--- src/rtl/nl_tile_injection_arbiter.sv ---
// Injection arbiter sharing one router TILE input among NR requesters: round-robin packet grant,
// VC pick, head/body/tail sequencing, per-VC credits. Optional stats behind `NL_INJ_STATS_EN.
module nl_tile_injection_arbiter #(
    parameter int NR     = 4,
    parameter int NV     = 2,
    parameter int DEPTH  = 4,
    parameter int MAXLEN = 8,
    parameter int DW     = 32,
    parameter int LW     = $clog2(MAXLEN + 1)
) (
    input  logic             clk,
    input  logic             rst,
    input  logic [NR-1:0]    req_valid,
    input  logic [NR*LW-1:0] req_len,
    input  logic [NR*DW-1:0] req_data,
    output logic [NR-1:0]    req_grant,
    output logic [NR-1:0]    req_ack,
    output logic             flit_valid,
    output logic             flit_head,
    output logic             flit_tail,
    output logic [NV-1:0]    flit_vc,
    output logic [DW-1:0]    flit_data,
    input  logic             credit_valid,
    input  logic [NV-1:0]    credit_vc,
    output logic             credit_err,
    output logic [1:0]       state_dbg
`ifdef NL_INJ_STATS_EN
    ,
    output logic [NR*32-1:0] pkt_count,
    output logic [31:0]      stall_cycles
`endif
);

    localparam int CW = $clog2(DEPTH + 1);
    localparam int RW = (NR > 1) ? $clog2(NR) : 1;

    // Handshake: req_grant is held for the whole packet; each cycle req_ack[i] is high the
    // flit presented on req_data[i] is consumed and the requester must advance to its next flit.
    // That consumed flit appears on flit_* one cycle later.
    typedef enum logic [1:0] {
        S_IDLE  = 2'd0,
        S_GRANT = 2'd1,
        S_SEND  = 2'd2
    } state_t;

    state_t          state_q, state_d;
    logic [RW-1:0]   rr_q;
    logic [RW-1:0]   win_q;
    logic [LW-1:0]   len_q;
    logic [LW-1:0]   sent_q;
    logic [NV-1:0]   vc_q;
    logic [CW-1:0]   credit_q [NV];

    logic            pick_found;
    logic [RW-1:0]   pick_idx;
    logic [LW-1:0]   pick_len;
    logic [NV-1:0]   credit_nz;
    logic [NV-1:0]   vc_pick;
    logic            vc_found;
    logic            busy;
    logic            send_go;
    logic            last_flit;
    logic [RW-1:0]   rr_next;

    assign state_dbg = state_q;

    // Round-robin search starting at the pointer; zero-length requests are never eligible.
    always_comb begin
        pick_found = 1'b0;
        pick_idx   = '0;
        for (int i = 0; i < NR; i++) begin
            if (!pick_found && req_valid[(int'(rr_q) + i) % NR] &&
                (req_len[((int'(rr_q) + i) % NR) * LW +: LW] != '0)) begin
                pick_found = 1'b1;
                pick_idx   = RW'((int'(rr_q) + i) % NR);
            end
        end
    end

    assign pick_len = req_len[int'(pick_idx) * LW +: LW];

    always_comb begin
        vc_pick  = '0;
        vc_found = 1'b0;
        for (int v = 0; v < NV; v++) begin
            credit_nz[v] = (credit_q[v] != '0);
            if (!vc_found && credit_nz[v]) begin
                vc_found   = 1'b1;
                vc_pick[v] = 1'b1;
            end
        end
    end

    assign busy      = (state_q == S_GRANT) || (state_q == S_SEND);
    assign send_go   = busy && ((credit_nz & vc_q) != '0);
    assign last_flit = (sent_q == len_q - LW'(1));
    assign rr_next   = (win_q == RW'(NR - 1)) ? '0 : win_q + RW'(1);

    always_comb begin
        for (int i = 0; i < NR; i++) begin
            req_ack[i] = send_go && (win_q == RW'(i));
        end
    end

    always_ff @(posedge clk) begin
        if (rst) state_q <= S_IDLE;
        else     state_q <= state_d;
    end

    always_comb begin
        state_d = state_q;
        case (state_q)
            S_IDLE: begin
                if (pick_found && vc_found) state_d = S_GRANT;
            end
            S_GRANT, S_SEND: begin
                if (send_go && last_flit) state_d = S_IDLE;
                else                      state_d = S_SEND;
            end
            default: state_d = S_IDLE;
        endcase
    end

    always_ff @(posedge clk) begin
        if (rst) begin
            rr_q       <= '0;
            win_q      <= '0;
            len_q      <= '0;
            sent_q     <= '0;
            vc_q       <= '0;
            req_grant  <= '0;
            flit_valid <= 1'b0;
            flit_head  <= 1'b0;
            flit_tail  <= 1'b0;
            flit_vc    <= '0;
            flit_data  <= '0;
        end else begin
            flit_valid <= 1'b0;
            flit_head  <= 1'b0;
            flit_tail  <= 1'b0;
            if (state_q == S_IDLE && state_d == S_GRANT) begin
                win_q     <= pick_idx;
                len_q     <= pick_len;
                vc_q      <= vc_pick;
                sent_q    <= '0;
                req_grant <= NR'(1) << pick_idx;
            end
            if (send_go) begin
                flit_valid <= 1'b1;
                flit_head  <= (sent_q == '0);
                flit_tail  <= last_flit;
                flit_vc    <= vc_q;
                flit_data  <= req_data[int'(win_q) * DW +: DW];
                sent_q     <= sent_q + LW'(1);
                if (last_flit) begin
                    req_grant <= '0;
                    rr_q      <= rr_next;
                end
            end
        end
    end

    // A return on a counter already at DEPTH is dropped and flagged; send+return nets to zero.
    always_ff @(posedge clk) begin
        if (rst) begin
            credit_err <= 1'b0;
            for (int v = 0; v < NV; v++) credit_q[v] <= CW'(DEPTH);
        end else begin
            for (int v = 0; v < NV; v++) begin
                if (credit_valid && credit_vc[v] && !(send_go && vc_q[v])) begin
                    if (credit_q[v] == CW'(DEPTH)) credit_err <= 1'b1;
                    else                           credit_q[v] <= credit_q[v] + CW'(1);
                end else if (send_go && vc_q[v] && !(credit_valid && credit_vc[v])) begin
                    credit_q[v] <= credit_q[v] - CW'(1);
                end
            end
        end
    end

`ifdef NL_INJ_STATS_EN
    always_ff @(posedge clk) begin
        if (rst) begin
            pkt_count    <= '0;
            stall_cycles <= '0;
        end else begin
            if (send_go && last_flit) begin
                pkt_count[int'(win_q) * 32 +: 32] <= pkt_count[int'(win_q) * 32 +: 32] + 32'd1;
            end
            if (busy && !send_go) stall_cycles <= stall_cycles + 32'd1;
        end
    end
`endif

endmodule

--- config.mk ---
export PLATFORM = asap7
export DESIGN_NAME = nl_tile_injection_arbiter
export DESIGN_NICKNAME = d
export VERILOG_FILES = /design/src/rtl/nl_tile_injection_arbiter.sv
export SDC_FILE = /design/constraint.sdc
export NUM_CORES = 1
export LEC_CHECK = 0
export BUFFER_PORTS_ARGS = -buffer_cell BUFx2_ASAP7_75t_R
export CELL_PAD_IN_SITES_DETAIL_PLACEMENT = 1
export CELL_PAD_IN_SITES_GLOBAL_PLACEMENT = 2
export CORE_UTILIZATION = 30
export CORNER = BC
export CTS_BUF_LIST = BUFx16f_ASAP7_75t_R
export DETAILED_ROUTE_END_ITERATION = 8
export PLACE_DENSITY = 0.79
export RECOVER_POWER = 100
export SYNTH_ARGS = -nofsm -noshare
export SYNTH_HDL_FRONTEND = slang
export SYNTH_SLANG_ARGS = --single-unit
--- constraint.sdc ---
# times in ps, capacitances in fF
create_clock -name clk -period 250 [get_ports clk]
set_input_delay 12.5 -clock clk [delete_from_list [all_inputs] [get_ports clk]]
set_output_delay 12.5 -clock clk [all_outputs]
set_load 0.5 [all_outputs]
--- asap7_excerpts/config.mk ---
# From asap7/config.mk (excerpt)
# The design's config.mk overrides what is set with ?=.
export DONT_USE_CELLS          = *x1p*_ASAP7* *xp*_ASAP7*
export DONT_USE_CELLS          += SDF* ICG*
export PLACE_DENSITY ?= 0.60
export MIN_ROUTING_LAYER       ?= M2
export MIN_CLK_ROUTING_LAYER   ?= M4
export MAX_ROUTING_LAYER       ?= M7
--- asap7_excerpts/tech.lef ---
# From asap7/lef/asap7_tech_1x_201209.lef (excerpt)
LAYER M1
  TYPE ROUTING ;
  DIRECTION VERTICAL ;
  PITCH 0.036 ;
  WIDTH 0.018 ;
END M1
LAYER M2
  TYPE ROUTING ;
  DIRECTION HORIZONTAL ;
  WIDTH 0.018 ;
  PITCH 0.045 0.036 ;
END M2
LAYER M3
  TYPE ROUTING ;
  DIRECTION VERTICAL ;
  PITCH 0.036 ;
  WIDTH 0.018 ;
END M3
LAYER M4
  TYPE ROUTING ;
  DIRECTION HORIZONTAL ;
  PITCH 0.048 ;
  WIDTH 0.024 ;
END M4
LAYER M5
  TYPE ROUTING ;
  DIRECTION VERTICAL ;
  PITCH 0.048 ;
  WIDTH 0.024 ;
END M5
LAYER M6
  TYPE ROUTING ;
  DIRECTION HORIZONTAL ;
  PITCH 0.064 ;
  WIDTH 0.032 ;
END M6
LAYER M7
  TYPE ROUTING ;
  DIRECTION VERTICAL ;
  PITCH 0.064 ;
  WIDTH 0.032 ;
  TYPE ROUTING ;
  DIRECTION VERTICAL ;
END M7
# From asap7/lef/asap7sc7p5t_28_R_1x_220121a.lef (excerpt)
SITE asap7sc7p5t
  CLASS CORE ;
  SIZE 0.054 BY 0.270 ;
END asap7sc7p5t
--- asap7_excerpts/setRC.tcl ---
# From asap7/setRC.tcl (excerpt)
# kohm/um and fF/um, for estimates until the routed wires are extracted.
set_layer_rc -layer M2 -resistance 4.62311E-02 -capacitance 1.84542E-01
set_layer_rc -layer M3 -resistance 3.63251E-02 -capacitance 1.53955E-01
set_layer_rc -layer M4 -resistance 2.03083E-02 -capacitance 1.89434E-01
set_layer_rc -layer M5 -resistance 1.93005E-02 -capacitance 1.71593E-01
set_layer_rc -layer M6 -resistance 1.18619E-02 -capacitance 1.76146E-01
set_layer_rc -layer M7 -resistance 1.25311E-02 -capacitance 1.47030E-01
set_wire_rc -signal -resistance 3.23151E-02 -capacitance 1.73323E-01
set_wire_rc -clock -resistance 5.13971E-02 -capacitance 1.44549E-01
--- asap7_excerpts/cells.lib ---
/* Parts of the Liberty data used for synthesis and timing (excerpt, values as in the source).
   Cells: for some kinds of gate, the type with the most instances after synthesis of the first run.
   It also covers part of the worst setup path after synthesis of the first run. Delay tables are
   given for some arcs of that path, cut to the rows and columns near its slews and loads. Of an
   arc's conditions, only those that set its delay on the path are kept. All files have the units
   and conditions of the first. Everything else is left out. */
/* asap7/lib/NLDM/asap7sc7p5t_AO_RVT_FF_nldm_211120.lib.gz */
library (asap7sc7p5t_AO_RVT_FF_nldm_211120) {
  delay_model : table_lookup;
  capacitive_load_unit (1,ff);
  leakage_power_unit : "1pW";
  time_unit : "1ps";
  voltage_unit : "1V";
  input_threshold_pct_fall : 50;
  input_threshold_pct_rise : 50;
  nom_temperature : 0;
  nom_voltage : 0.77;
  output_threshold_pct_fall : 50;
  output_threshold_pct_rise : 50;
  slew_lower_threshold_pct_fall : 10;
  slew_lower_threshold_pct_rise : 10;
  slew_upper_threshold_pct_fall : 90;
  slew_upper_threshold_pct_rise : 90;
  operating_conditions (PVT_0P77V_0C) {
    process : 1;
    temperature : 0;
    voltage : 0.77;
  }
  lu_table_template (delay_template_7x7_x1) {
    variable_1 : input_net_transition;
    variable_2 : total_output_net_capacitance;
  }
  cell (AO21x1_ASAP7_75t_R) {
    area : 0.08748;
    pin (Y) {
      direction : output;
      function : "(A1 * A2) + (B)";
      max_capacitance : 46.08;
      timing () {
        related_pin : "B";
        timing_sense : positive_unate;
        timing_type : combinational;
        when : "(!A1 * A2)";
        cell_fall (delay_template_7x7_x1) {
          index_1 ("10, 20");
          index_2 ("0.72, 1.44");
          values ( \
            "16.1007, 18.2854", \
            "18.1893, 20.3957" \
          );
        }
      }
    }
    pin (A1) {
      direction : input;
      capacitance : 0.620008;
      rise_capacitance : 0.620008;
      fall_capacitance : 0.611597;
    }
    pin (A2) {
      direction : input;
      capacitance : 0.634173;
      rise_capacitance : 0.634173;
      fall_capacitance : 0.634001;
    }
    pin (B) {
      direction : input;
      capacitance : 0.634463;
      rise_capacitance : 0.626818;
      fall_capacitance : 0.634463;
    }
  }
}
/* asap7/lib/NLDM/asap7sc7p5t_INVBUF_RVT_FF_nldm_220122.lib.gz */
library (asap7sc7p5t_INVBUF_RVT_FF_nldm_211120) {
  lu_table_template (delay_template_7x7_x1) {
    variable_1 : input_net_transition;
    variable_2 : total_output_net_capacitance;
  }
  cell (BUFx2_ASAP7_75t_R) {
    area : 0.0729;
    leakage_power () {
      value : 86.9786;
    }
    pin (Y) {
      direction : output;
      function : "A";
      max_capacitance : 92.16;
      timing () {
        related_pin : "A";
        timing_sense : positive_unate;
        timing_type : combinational;
        cell_fall (delay_template_7x7_x1) {
          index_1 ("5, 10");
          index_2 ("2.88, 5.76, 11.52");
          values ( \
            "15.6055, 19.421, 26.363", \
            "17.2451, 21.0313, 27.9712" \
          );
        }
      }
    }
    pin (A) {
      direction : input;
      capacitance : 0.577042;
      rise_capacitance : 0.577042;
      fall_capacitance : 0.576706;
    }
  }
  cell (INVx1_ASAP7_75t_R) {
    area : 0.04374;
    leakage_power () {
      value : 32.6162;
    }
    pin (Y) {
      direction : output;
      function : "!A";
      max_capacitance : 46.08;
    }
    pin (A) {
      direction : input;
      capacitance : 0.683716;
      rise_capacitance : 0.683678;
      fall_capacitance : 0.683716;
    }
  }
}
/* asap7/lib/NLDM/asap7sc7p5t_OA_RVT_FF_nldm_211120.lib.gz */
library (asap7sc7p5t_OA_RVT_FF_nldm_211120) {
  lu_table_template (delay_template_7x7_x1) {
    variable_1 : input_net_transition;
    variable_2 : total_output_net_capacitance;
  }
  cell (OA211x2_ASAP7_75t_R) {
    area : 0.11664;
    leakage_power () {
      value : 109.87;
    }
    pin (Y) {
      direction : output;
      function : "(A1 * B * C) + (A2 * B * C)";
      max_capacitance : 92.16;
      timing () {
        related_pin : "A2";
        timing_sense : positive_unate;
        timing_type : combinational;
        cell_fall (delay_template_7x7_x1) {
          index_1 ("10, 20");
          index_2 ("1.44, 2.88, 5.76");
          values ( \
            "23.5575, 26.3436, 30.8953", \
            "26.6167, 29.4031, 33.9049" \
          );
        }
      }
    }
    pin (A1) {
      direction : input;
      capacitance : 0.541166;
      rise_capacitance : 0.536639;
      fall_capacitance : 0.541166;
    }
    pin (A2) {
      direction : input;
      capacitance : 0.570419;
      rise_capacitance : 0.570067;
      fall_capacitance : 0.570419;
    }
    pin (B) {
      direction : input;
      capacitance : 0.437017;
      rise_capacitance : 0.437017;
      fall_capacitance : 0.430291;
    }
    pin (C) {
      direction : input;
      capacitance : 0.447261;
      rise_capacitance : 0.447261;
      fall_capacitance : 0.439142;
    }
  }
}
/* asap7/lib/NLDM/asap7sc7p5t_SIMPLE_RVT_FF_nldm_211120.lib.gz */
library (asap7sc7p5t_SIMPLE_RVT_FF_nldm_250407) {
  lu_table_template (delay_template_7x7) {
    variable_1 : input_net_transition;
    variable_2 : total_output_net_capacitance;
  }
  cell (AND2x2_ASAP7_75t_R) {
    area : 0.08748;
    pin (Y) {
      direction : output;
      function : "(A * B)";
      max_capacitance : 92.16;
      timing () {
        related_pin : "B";
        timing_sense : positive_unate;
        timing_type : combinational;
        cell_rise (delay_template_7x7) {
          index_1 ("5, 10");
          index_2 ("1.44, 2.88, 5.76");
          values ( \
            "14.5526, 17.064, 21.3821", \
            "16.0074, 18.5079, 22.8394" \
          );
        }
      }
    }
    pin (A) {
      direction : input;
      capacitance : 0.565527;
      rise_capacitance : 0.565527;
      fall_capacitance : 0.554236;
    }
    pin (B) {
      direction : input;
      capacitance : 0.577011;
      rise_capacitance : 0.576139;
      fall_capacitance : 0.577011;
    }
  }
  cell (NAND2x1_ASAP7_75t_R) {
    area : 0.08748;
    cell_leakage_power : 73.0228;
    leakage_power () {
      value : 73.0228;
    }
    pin (Y) {
      direction : output;
      function : "(!A) + (!B)";
      max_capacitance : 46.08;
    }
    pin (A) {
      direction : input;
      capacitance : 1.07898;
      rise_capacitance : 1.07898;
      fall_capacitance : 1.04531;
    }
    pin (B) {
      direction : input;
      capacitance : 1.08055;
      rise_capacitance : 1.07894;
      fall_capacitance : 1.08055;
    }
  }
  cell (XNOR2x2_ASAP7_75t_R) {
    area : 0.16038;
    pin (Y) {
      direction : output;
      function : "(A * B) + (!A * !B)";
      max_capacitance : 92.16;
      timing () {
        related_pin : "A";
        timing_sense : negative_unate;
        timing_type : combinational;
        when : "!B";
        cell_fall (delay_template_7x7) {
          index_1 ("20, 40, 80");
          index_2 ("2.88, 5.76, 11.52");
          values ( \
            "30.7988, 35.0457, 42.4132", \
            "34.0404, 38.2794, 45.6578", \
            "38.4857, 42.7374, 50.1081" \
          );
        }
      }
      timing () {
        related_pin : "B";
        timing_sense : non_unate;
        timing_type : combinational;
        cell_rise (delay_template_7x7) {
          index_1 ("5, 10");
          index_2 ("1.44, 2.88");
          values ( \
            "20.2804, 22.5535", \
            "21.748, 24.0141" \
          );
        }
      }
    }
    pin (A) {
      direction : input;
      capacitance : 1.08224;
      rise_capacitance : 1.07583;
      fall_capacitance : 1.08224;
    }
    pin (B) {
      direction : input;
      capacitance : 1.01434;
      rise_capacitance : 1.01434;
      fall_capacitance : 0.918217;
    }
  }
}
/* asap7/lib/NLDM/asap7sc7p5t_SEQ_RVT_FF_nldm_220123.lib */
library (asap7sc7p5t_SEQ_RVT_FF_nldm_220123) {
  lu_table_template (delay_template_7x7) {
    variable_1 : input_net_transition;
    variable_2 : total_output_net_capacitance;
  }
  cell (DFFHQNx1_ASAP7_75t_R) {
    area : 0.2916;
    leakage_power () {
      value : 150.698;
    }
    pin (QN) {
      direction : output;
      function : "IQN";
      max_capacitance : 46.08;
      timing () {
        related_pin : "CLK";
        timing_sense : non_unate;
        timing_type : rising_edge;
        cell_rise (delay_template_7x7) {
          index_1 ("5, 10, 20");
          index_2 ("1.44, 2.88, 5.76");
          values ( \
            "37.0862, 42.5329, 51.6495", \
            "38.6193, 44.0722, 53.2093", \
            "41.225, 46.6707, 55.7888" \
          );
        }
      }
    }
    pin (CLK) {
      direction : input;
      capacitance : 0.52201;
      rise_capacitance : 0.517449;
      fall_capacitance : 0.52201;
    }
    pin (D) {
      direction : input;
      capacitance : 0.62135;
      rise_capacitance : 0.62135;
      fall_capacitance : 0.619256;
    }
    ff (IQN,IQNN) {
      clocked_on : "CLK";
      next_state : "!D";
    }
  }
}
# [The excerpt's cells in the synthesized netlist of the first run]
[synth_cells_by_type] cell_type="INVx1" n=123 total_area_um2=5.380
[synth_cells_by_type] cell_type="NAND2x1" n=77 total_area_um2=6.736
[synth_cells_by_type] cell_type="OA211x2" n=69 total_area_um2=8.048
[synth_cells_by_type] cell_type="DFFHQNx1" n=64 total_area_um2=18.662
[synth_cells_by_type] cell_type="BUFx2" n=41 total_area_um2=2.989
[synth_cells_by_type] cell_type="AO21x1" n=14 total_area_um2=1.225
[synth_cells_by_type] cell_type="AND2x2" n=10 total_area_um2=0.875
[synth_cells_by_type] cell_type="XNOR2x2" n=6 total_area_um2=0.962
[synth_cells_by_type] cell_type="other types (29)" n=182 total_area_um2=22.905
[synth_cells_by_type] cell_type="all cells" n=586 total_area_um2=67.782

# [Worst setup path after synthesis of the first run, arc by arc]
# Ideal clock, no wire load.
[synth_launch] path_kind="reg2reg" launch_clock_arrival_ps=0.0
[synth_arcs] cell_type="DFFHQNx1" pins="CLK->QN" edges="rise->rise" in_slew_ps=0.0 fanout=3 load_cap_fF=2.33 arc_delay_ps=38.9
[synth_arcs] cell_type="XNOR2x2" pins="A->Y" edges="rise->fall" in_slew_ps=22.6 fanout=4 load_cap_fF=3.58 arc_delay_ps=32.3
[synth_arcs] cell_type="AO21x1" pins="B->Y" edges="fall->fall" in_slew_ps=13.9 fanout=1 load_cap_fF=0.58 arc_delay_ps=16.5
[synth_arcs] cell_type="BUFx2" pins="A->Y" edges="fall->fall" in_slew_ps=6.6 fanout=9 load_cap_fF=6.54 arc_delay_ps=20.9
[synth_arcs] cell_type="OA211x2" pins="A2->Y" edges="fall->fall" in_slew_ps=19.1 fanout=2 load_cap_fF=2.06 arc_delay_ps=27.6
[synth_arcs] cell_type="OAI21x1" pins="B->Y" edges="fall->rise" in_slew_ps=12.8 fanout=3 load_cap_fF=2.49 arc_delay_ps=9.4
[synth_arcs] cell_type="OA21x2" pins="B->Y" edges="rise->rise" in_slew_ps=25.9 fanout=1 load_cap_fF=1.01 arc_delay_ps=19.0
[synth_arcs] cell_type="XNOR2x2" pins="B->Y" edges="rise->rise" in_slew_ps=7.8 fanout=1 load_cap_fF=0.58 arc_delay_ps=19.7
[synth_arcs] cell_type="AND2x2" pins="B->Y" edges="rise->rise" in_slew_ps=6.7 fanout=1 load_cap_fF=0.62 arc_delay_ps=13.6
[synth_capture] t_arrival_ps=197.8 t_required_ps=235.0 setup_slack_ps=37.1

==> results of run 1 <==
[critical path: cells and delay by family, from the launching register on]
| family | cells | cell delay [ps] |
|---|---|---|
| flops | 1 | 46 |
| simple gates | 3 | 82 |
| compound gates | 3 | 70 |
| buf+inv | 1 | 21 |
[what timing repair did]
action,in CTS,in global routing
pin swaps,0,0
setup endpoints to repair,1,1
gates resized for setup,3,0
setup buffers,0,2
hold endpoints to repair,0,0
[per-layer routing]
layer / vias up / track usage
M1: 2351 / -
M2: 3112 / 0.184
M3: 344 / 0.156
M4: 107 / 0.0273
M5: 0 / 0.0261
M6: 0 / 0
M7: - / 0
[flip-flops by register name (all words and copies together) (netlist names)]
register	cells
win_q	2
sent_q	4
flit_tail	1
rr_q	2
len_q	4
credit_err	1
state_dbg	2
flit_vc	2
req_grant	4
credit_q	6
flit_data	32
flit_valid	1
flit_head	1
vc_q	2
[final timing paths]
check	cells after the start	endpoint
worst max register to register	7	len_q[3]
worst min register to register	1	credit_err
worst max-delay path	7	len_q[3]
worst min-delay path	3	len_q[1]
[cells in the final DEF (no fill, tap or decap), drive strengths merged, types with 2 or more instances in the layout]
cell    count
AND2       10
AND3       10
AND4        6
AND5        3
AO21       14
AO211       4
AO22        3
AO31        2
AO32        3
AOI21       6
AOI211     33
BUF       224
DFFHQN     64
INV       129
NAND2      79
NOR2       15
OA21       46
OA211      69
OA22        5
OAI21       7
OR2         5
OR3        13
OR4         9
XNOR2       6
XOR2        2
[power by group through the flow]
stage | registers [mW] | logic, mW | clock network, mW
2_1_floorplan | 0.615 | 0.591 | 0
3_3_place_gp | 0.633 | 0.767 | 0
3_5_place_dp | 0.635 | 0.773 | 0
4_1_cts | 0.627 | 0.779 | 0.557
5_1_grt | 0.632 | 0.813 | 0.571
6_report | 0.626 | 0.772 | 0.551
[stage by stage]
stage / worst slack, ps / std cells / cell area, um2 / total power, mW / utilization
after floorplan: 37.1 / 586 / 67.8 / 1.21 / -
after global placement: 31.7 / 865 / 83.7 / 1.40 / 0.377
after detailed placement: 27.4 / 865 / 83.7 / 1.41 / 0.377
after global routing: 6.01 / 883 / 87.3 / 2.02 / 0.393
after CTS: 6.32 / 881 / 87.3 / 1.96 / 0.393
final: 16.7 / 883 / 87.3 / 1.95 / 0.393
[cell families (layout without fill, tap and decap cells)]
logic type / count (synthesis) / count (layout)
AO/OA/AOI/OAI: 197 / 197
buffers and inverters: 166 / 353
AND/OR/NAND/NOR: 151 / 151
flip-flops: 64 / 64
XOR/XNOR: 8 / 8
[final cells by class]
type | count | area (um2)
Clock buffer | 10 | 3.21
Clock inverter | 6 | 0.321
Fill cell | 1455 | 135
Inverter | 123 | 5.38
Multi-Input combinational cell | 356 | 40.4
Sequential cell | 64 | 18.7
Tap cell | 110 | 3.21
Timing Repair Buffer | 214 | 16.1
==> impl_metrics.ini, run 1 <==
[floorplan]
dieArea_um2 = 290
rows = 55
die_y_um = 17.0
start_util = 0.305
coreArea_um2 = 222
die_w_um = 17.0
io_pins = 201

[clock_network]
numCtsBuffers = 9
clk_latency_ps = 37
clk_pin_slew_ps = 8
cts.path.max_buffers = 2
clockRootBuffer = BUFx16f
cts_tree = built
h-tree-depth = 3
cts_sinks = 64
holdBufCountCts = 0

[sta]
finalCriticalPeriod_ps = 233
max_clock_freq_ghz = 4.29
final-hold-violation-count = 0
whs_ps = 3.83
fin_setup_tns_ps = 0
max_slew_margin = 0.697
fin_crit_sh = 0.933
fin_skew_ps = 3.44
rsz0062_at_grt = no
setup_viol = 0
slew_viol_final = 0
max_slew.worst_pin.slew_ps = 97.1

[synthesis]
synthFlopType = DFFHQNx1
synth_warnings = 1
synthXorXnorAreaFrac = 0.0189
yosysTopAreaCell = DFFHQNx1
yosys-top-cells-area = DFFHQNx1 28%, OA211x2 12%, NAND2x1 9.9%, AOI211x1 8.5%, INVx1 7.9%
synth_fa_ha_area_frac = 0
ys_seq_elements = 64
synthMostInstantiatedCell = INVx1
syn-num-nets = 739
synth_compound_area_frac = 0.370
synth_cell_types = 37
yosysSeqAreaShare = 0.275
ys_async_sr_fraction = 0
yosys.area_share.simple = 0.208
synth_top_area_share = 0.275
ys_top_cells_by_count = 123 x INVx1, 77 x NAND2x1, 69 x OA211x2, 64 x DFFHQNx1, 46 x OA21x2
netlist_area_um2 = 67.8
syn-mean-instance-area_um2 = 0.116
synth_comb_area_leader = compound AO/OA/AOI/OAI gates
synth_cells = 586

[route]
drtIter0Drc = 75
vias = 5914
wl_per_cell_um = 2.24
drt_drc_violations_left = 0
wl_um = 1980
top_layer_used = M5
m4RoutedLength_um = 197
post_drt_via_cell_ratio = 6.70
wl_m2_um = 802
wl_m3_um = 878
firstDrtPassIters = 4
drt.antenna.violating_nets = 0

[worst_setup_path]
cp.arrival_ps = 259
critical_path_class = flop to flop
path_cells = INVx1 -> AND3x1 -> AOI22x1 -> OA221x2 -> NOR2x1 -> AO211x2 -> AND5x2
crit_slowest_cell = DFFHQNx1
reg2reg_from = rr_q[0]
critPathRequiredTime_ps = 276
end_kind = flop
r2r_setup_slack_ps = 17
crit_fanout = 11
start_kind = flop
crit_start = rr_q[0]
max_stage_delay_ps = 46

[global_routing]
grt_pass1_wl_um = 2960
grt_pass1_vias = 6011
grt_overflow_total = 0
grt_usage = 0.0803
grt_max_degree = 44

[pwr]
ir_drop_uv = 6380
p_int_mw = 1.32
p_leak_nw = 52.8
power_density_mw_per_mm2 = 22300
p_sw_uw = 625
pwr-share-comb = 0.396
switching_share = 0.321
pwr-share-clk = 0.283
pwr-share-seq = 0.321

[final_layout]
fin_nets = 921
drive_gt1_frac = 0.505
area_growth_pct = 28.8
antenna_cells = 0

[worst_hold_path]
min_path_type = input pin to flop
hold_start = req_len[5]

[placement]
dpl.hpwl_um = 1540
port_buffers = 200
place.gp.congestion = 0.550

[run_status]
outcome = completed

[job]
drv_cap = 0
(Power assumes the default switching activity.)
==> run 2: changes to the inputs <==
--- a/config.mk
+++ b/config.mk
@@ -5,7 +5,7 @@
 export SDC_FILE = /design/constraint.sdc
 export NUM_CORES = 1
 export LEC_CHECK = 0
-export BUFFER_PORTS_ARGS = -buffer_cell BUFx2_ASAP7_75t_R
+export BUFFER_PORTS_ARGS = -buffer_cell BUFx4_ASAP7_75t_R
 export CELL_PAD_IN_SITES_DETAIL_PLACEMENT = 1
 export CELL_PAD_IN_SITES_GLOBAL_PLACEMENT = 2
 export CORE_UTILIZATION = 30
==> run 2 against run 1 <==
Via count decreased by 0.34%. Power up 1.9%. Sequential share of layout area down 1.2 points. Core utilization up 2.4 points. Critical path depth shrank 1. Setup slack got worse by 8.1 ps. Clock skew down 0.64 ps. Combinational power grew 9.7%. First-iteration DRC count grew 27%. Die area unchanged. Routed wire length is 1.1% higher. Highest routed layer unchanged.
==> impl_metrics.ini, run 2 (synthesis gave the netlist of run 1 again) <==
[sta]
final-hold-violation-count = 0
slew_viol_final = 0
setup_viol = 0
fin_crit_sh = 0.966
finalCriticalPeriod_ps = 241
fin_setup_tns_ps = 0
rsz0062_at_grt = no
fin_skew_ps = 2.80
max_clock_freq_ghz = 4.14
max_slew.worst_pin.slew_ps = 79.2
max_slew_margin = 0.752

[clock_network]
clk_pin_slew_ps = 8
clk_latency_ps = 37
cts.path.max_buffers = 2
numCtsBuffers = 9
cts_tree = built
cts_sinks = 64
clockRootBuffer = BUFx16f
holdBufCountCts = 0
h-tree-depth = 3

[final_layout]
area_growth_pct = 36.7
mostFrequentLayoutCells = 200 x BUFx4, 126 x INVx1, 77 x NAND2x1, 69 x OA211x2, 63 x DFFHQNx1
fin_nets = 919
largest_register_ffs = 32
top_regs = flit_data (32), credit_q (6)
regMostFlops = flit_data
antenna_cells = 0
final_common_cell = BUFx4
fin_util = 0.417
drive_gt1_frac = 0.503

[floorplan]
dieArea_um2 = 290
start_util = 0.305
rows = 55
coreArea_um2 = 222
die_w_um = 17.0
die_y_um = 17.0
io_pins = 201

[route]
vias = 5894
drtIter0Drc = 95
firstDrtPassIters = 3
wl_um = 2000
drt_drc_violations_left = 0
post_drt_via_cell_ratio = 6.69
wl_per_cell_um = 2.27
wl_m3_um = 888
wl_m2_um = 791
m4RoutedLength_um = 195
drt.antenna.violating_nets = 0

[worst_setup_path]
crit_slowest_cell = DFFHQNx1
path_cells = XNOR2x2 -> AO21x2 -> BUFx10 -> OR3x1 -> INVx1 -> BUFx4
cp_num_buf_inv = 3
reg2reg_depth = 7
reg2reg_from = rr_q[0]
critPathRequiredTime_ps = 238
cp_top_family = buffers and inverters
r2r_end = len_q[3]
start_kind = flop
max_stage_delay_ps = 43
end_kind = primary output
cp_num_cells = 6
cp.arrival_ps = 229
critical_path_class = flop to primary output
crit_fanout = 38
r2r_setup_slack_ps = 15

[pwr]
power_density_mw_per_mm2 = 21400
pwr-share-seq = 0.314
p_int_mw = 1.36
ir_drop_uv = 6090
p_sw_uw = 621
pwr-share-clk = 0.259
p_leak_nw = 58.6
switching_share = 0.313
pwr-share-comb = 0.427

[worst_hold_path]
min_path_type = input pin to flop
hold_depth = 2
min_to = sent_q[3]
hold_start = rst

[global_routing]
grt_overflow_total = 0
grt_max_degree = 49
grt_usage = 0.0828
grt_pass1_vias = 6021
grtUsagem2 = 0.187
groute.layer.m4.usage = 0.0284
use_m3 = 0.158
grt_pass1_wl_um = 3030
top_usage_layer = M2

[placement]
port_buffers = 200
place.gp.congestion = 0.559
dpl.hpwl_um = 1570

[job]
drv_cap = 0

[run_status]
outcome = completed
run 2: worst register-to-register path, delay by kind of cell, from the launching register on:
| family | cells | stage delay [ps] |
|---|---|---|
| AOI/OAI and AO/OA | 3 | 70 |
| buffers and inverters | 1 | 23 |
| and+or+nand+nor | 3 | 84 |
| DFF | 1 | 47 |
run 2: layer usage:
layer,part of all wire,vias to the layer above
M7,0,-
M6,0,0
M5,0.063,0
M4,0.097,114
M3,0.44,341
M2,0.40,3092
M1,-,2347
run 2: cell type report:
type	instances	area, um2
clock buffers	9	2.89
multi-input cells	356	40.4
fillers	1454	130
clock inverters	7	0.379
repair buffers	212	21.7
well taps	110	3.21
flip-flops and latches	64	18.7
inverters	123	5.38
run 2: repair_timing:
| action | CTS | global route |
|---|---|---|
| setup buffers | 0 | 2 |
| endpoints found under the setup margin | 1 | 1 |
| resized for setup | 3 | 0 |
run 2: worst max path at each step:
stage,startpoint,end,slack (ps)
floorplan,state_dbg[1],credit_q[1][0],37
global placement,state_dbg[1],credit_q[1][0],32
detailed placement,rr_q[0],len_q[2],27
CTS,state_dbg[1],req_ack[3],4
global route,state_dbg[1],req_ack[3],2
finish,state_dbg[1],req_ack[3],9
run 2: power groups by stage:
stage / Clock [mW] / Sequential [mW] / Combinational [mW]
global route: 0.536 / 0.629 / 0.892
floorplan: 0 / 0.615 / 0.591
detailed placement: 0 / 0.632 / 0.851
global placement: 0 / 0.631 / 0.845
finish: 0.515 / 0.623 / 0.847
CTS: 0.522 / 0.624 / 0.858
run 2: per-stage QoR:
step	area [um2]	hold slack (ps)	total power, mW	std cells	worst slack [ps]
finish	92.6	6.45	1.99	881	8.62
detailed placement	89.3	36.7	1.48	863	26.9
floorplan	67.8	28.4	1.21	586	37.1
global placement	89.3	36.5	1.48	863	32.0
global route	92.6	6.76	2.06	881	2.33
CTS	92.7	3.87	2.00	879	3.75
==> run 3: changes to the inputs <==
--- a/config.mk
+++ b/config.mk
@@ -8,11 +8,11 @@
 export BUFFER_PORTS_ARGS = -buffer_cell BUFx4_ASAP7_75t_R
 export CELL_PAD_IN_SITES_DETAIL_PLACEMENT = 1
 export CELL_PAD_IN_SITES_GLOBAL_PLACEMENT = 2
-export CORE_UTILIZATION = 30
+export CORE_UTILIZATION = 32
 export CORNER = BC
 export CTS_BUF_LIST = BUFx16f_ASAP7_75t_R
 export DETAILED_ROUTE_END_ITERATION = 8
-export PLACE_DENSITY = 0.79
+export PLACE_DENSITY = 0.84
 export RECOVER_POWER = 100
 export SYNTH_ARGS = -nofsm -noshare
 export SYNTH_HDL_FRONTEND = slang
==> constraint.sdc (replaced) <==
# times in ps, capacitances in fF
create_clock -name clk -period 310 [get_ports clk]
set_input_delay 15.5 -clock clk [delete_from_list [all_inputs] [get_ports clk]]
set_output_delay 15.5 -clock clk [all_outputs]
set_load 0.5 [all_outputs]
==> run 3 against run 2 <==
Critical path depth stayed put. Combinational power is 20% lower. Power is 16% lower. Core utilization is 2.9 points higher. Routed wire length hardly changed. Cell count is 0.79% lower. Critical path type unchanged.
==> impl_metrics.ini, run 3 (synthesis gave the netlist of run 1 again) <==
[sta]
max_slew.worst_pin.slew_ps = 161
finalCriticalPeriod_ps = 266
rsz0062_at_grt = no
fin_setup_tns_ps = 0
setup_viol = 0
final-hold-violation-count = 0
max_slew_margin = 0.495
max_clock_freq_ghz = 3.76
slew_viol_final = 0
fin_skew_ps = 4.54
fin_crit_sh = 0.858

[route]
wl_per_cell_um = 2.29
wl_um = 2000
drt_drc_violations_left = 0
drt.antenna.violating_nets = 0
firstDrtPassIters = 3
post_drt_via_cell_ratio = 6.77
vias = 5920
drtIter0Drc = 112

[worst_hold_path]
hold_start = req_len[4]
min_path_type = input pin to flop

[clock_network]
cts_sinks = 64
cts.path.max_buffers = 2
numCtsBuffers = 9
clk_latency_ps = 39
clk_pin_slew_ps = 9
clockRootBuffer = BUFx16f
h-tree-depth = 3
ctsResizeCount = 0
cts_tree = built

[worst_setup_path]
start_kind = flop
end_kind = primary output
cp.arrival_ps = 250
crit_slowest_cell = DFFHQNx1
critPathRequiredTime_ps = 295
crit_fanout = 42
path_cells = XNOR2x2 -> AO21x1 -> BUFx6f -> OR3x1 -> INVx1 -> BUFx4
cp_num_buf_inv = 3
cp_top_family = buffers and inverters
critical_path_class = flop to primary output
reg2reg_from = rr_q[0]
max_stage_delay_ps = 43
crit_start = state_dbg[1]

[final_layout]
final_common_cell = BUFx4
fillers = 1370
area_growth_pct = 36.8
top_regs = flit_data (32), credit_q (6)
design_area_um2 = 92.7
largest_register_ffs = 32
regMostFlops = flit_data
mostFrequentLayoutCells = 200 x BUFx4, 123 x INVx1, 77 x NAND2x1, 69 x OA211x2, 63 x DFFHQNx1
fin_nets = 916
drive_gt1_frac = 0.503
antenna_cells = 0

[global_routing]
groute.layer.m4.usage = 0.0308
grt_pass1_wl_um = 3130
grt_overflow_total = 0
grt_max_degree = 43
use_m3 = 0.165
grt_usage = 0.0889
grt_pass1_vias = 5841
grtUsagem2 = 0.203
top_usage_layer = M2

[pwr]
power_density_mw_per_mm2 = 17900
ir_drop_uv = 5340
p_leak_nw = 58.7

[floorplan]
rows = 53
die_w_um = 16.6
coreArea_um2 = 208
io_pins = 201
die_y_um = 16.6
start_util = 0.326
dieArea_um2 = 274

[placement]
place.gp.congestion = 0.560
port_buffers = 200
dpl.hpwl_um = 1550
placed_cell_area_um2 = 88.9

[job]
drv_cap = 0

[run_status]
outcome = completed
==> run 3: through the flow <==
stage,power (mW),setup slack [ps],cells,hold WS [ps],utilization
floorplan,0.972,97.1,586,31.4,-
finish,1.66,44.1,874,9.14,0.446
CTS,1.67,60.6,874,8.04,0.447
global route,1.72,35.4,874,7.04,0.446
global placement,1.19,88.5,857,36.4,0.428
detailed placement,1.19,84.8,857,36.5,0.428
==> run 3: area by class of cell <==
type | instances | area (um2) | share of cell area
Timing Repair Buffer | 209 | 21.3 | 0.230
Multi-Input combinational cell | 356 | 40.4 | 0.435
Inverter | 123 | 5.38 | 0.0580
Sequential cell | 64 | 18.7 | 0.202
Clock inverter | 5 | 0.306 | 0.00330
Tap cell | 106 | 3.09 | 0.0333
Clock buffer | 11 | 3.53 | 0.0381
==> run 3: where the power goes <==
group / switching [mW] / internal [mW] / leakage [nW]
clock network: 0.153 / 0.326 / 3.77
registers: 0.0618 / 0.443 / 10.4
logic: 0.292 / 0.385 / 44.5
total: 0.507 / 1.15 / 58.7
==> run 3: what timing repair did <==
item | CTS | global route
hold endpoints to repair | 6 | 0
setup buffers | 0 | 0
hold buffers | 1 | 0
==> run 3: final timing paths <==
path | to | slack (ps) | cells past startpoint
worst max-delay path | req_ack[3] | 44 | 6
worst min-delay path | len_q[0] | 9 | 3
worst max register to register | len_q[3] | 77 | 7
worst min register to register | credit_err | 37 | 1
==> run 3: worst min-delay path, stage by stage <==
cell and delay, ps:
BUFx4 16, AO211x2 16, AND4x2 11
==> run 3: routing by layer <==
layer / vias to the layer above / wire length (um)
M7: - / 0
M6: 2 / 0
M5: 2 / 115
M4: 110 / 176
M3: 329 / 883
M2: 3136 / 826
M1: 2341 / -
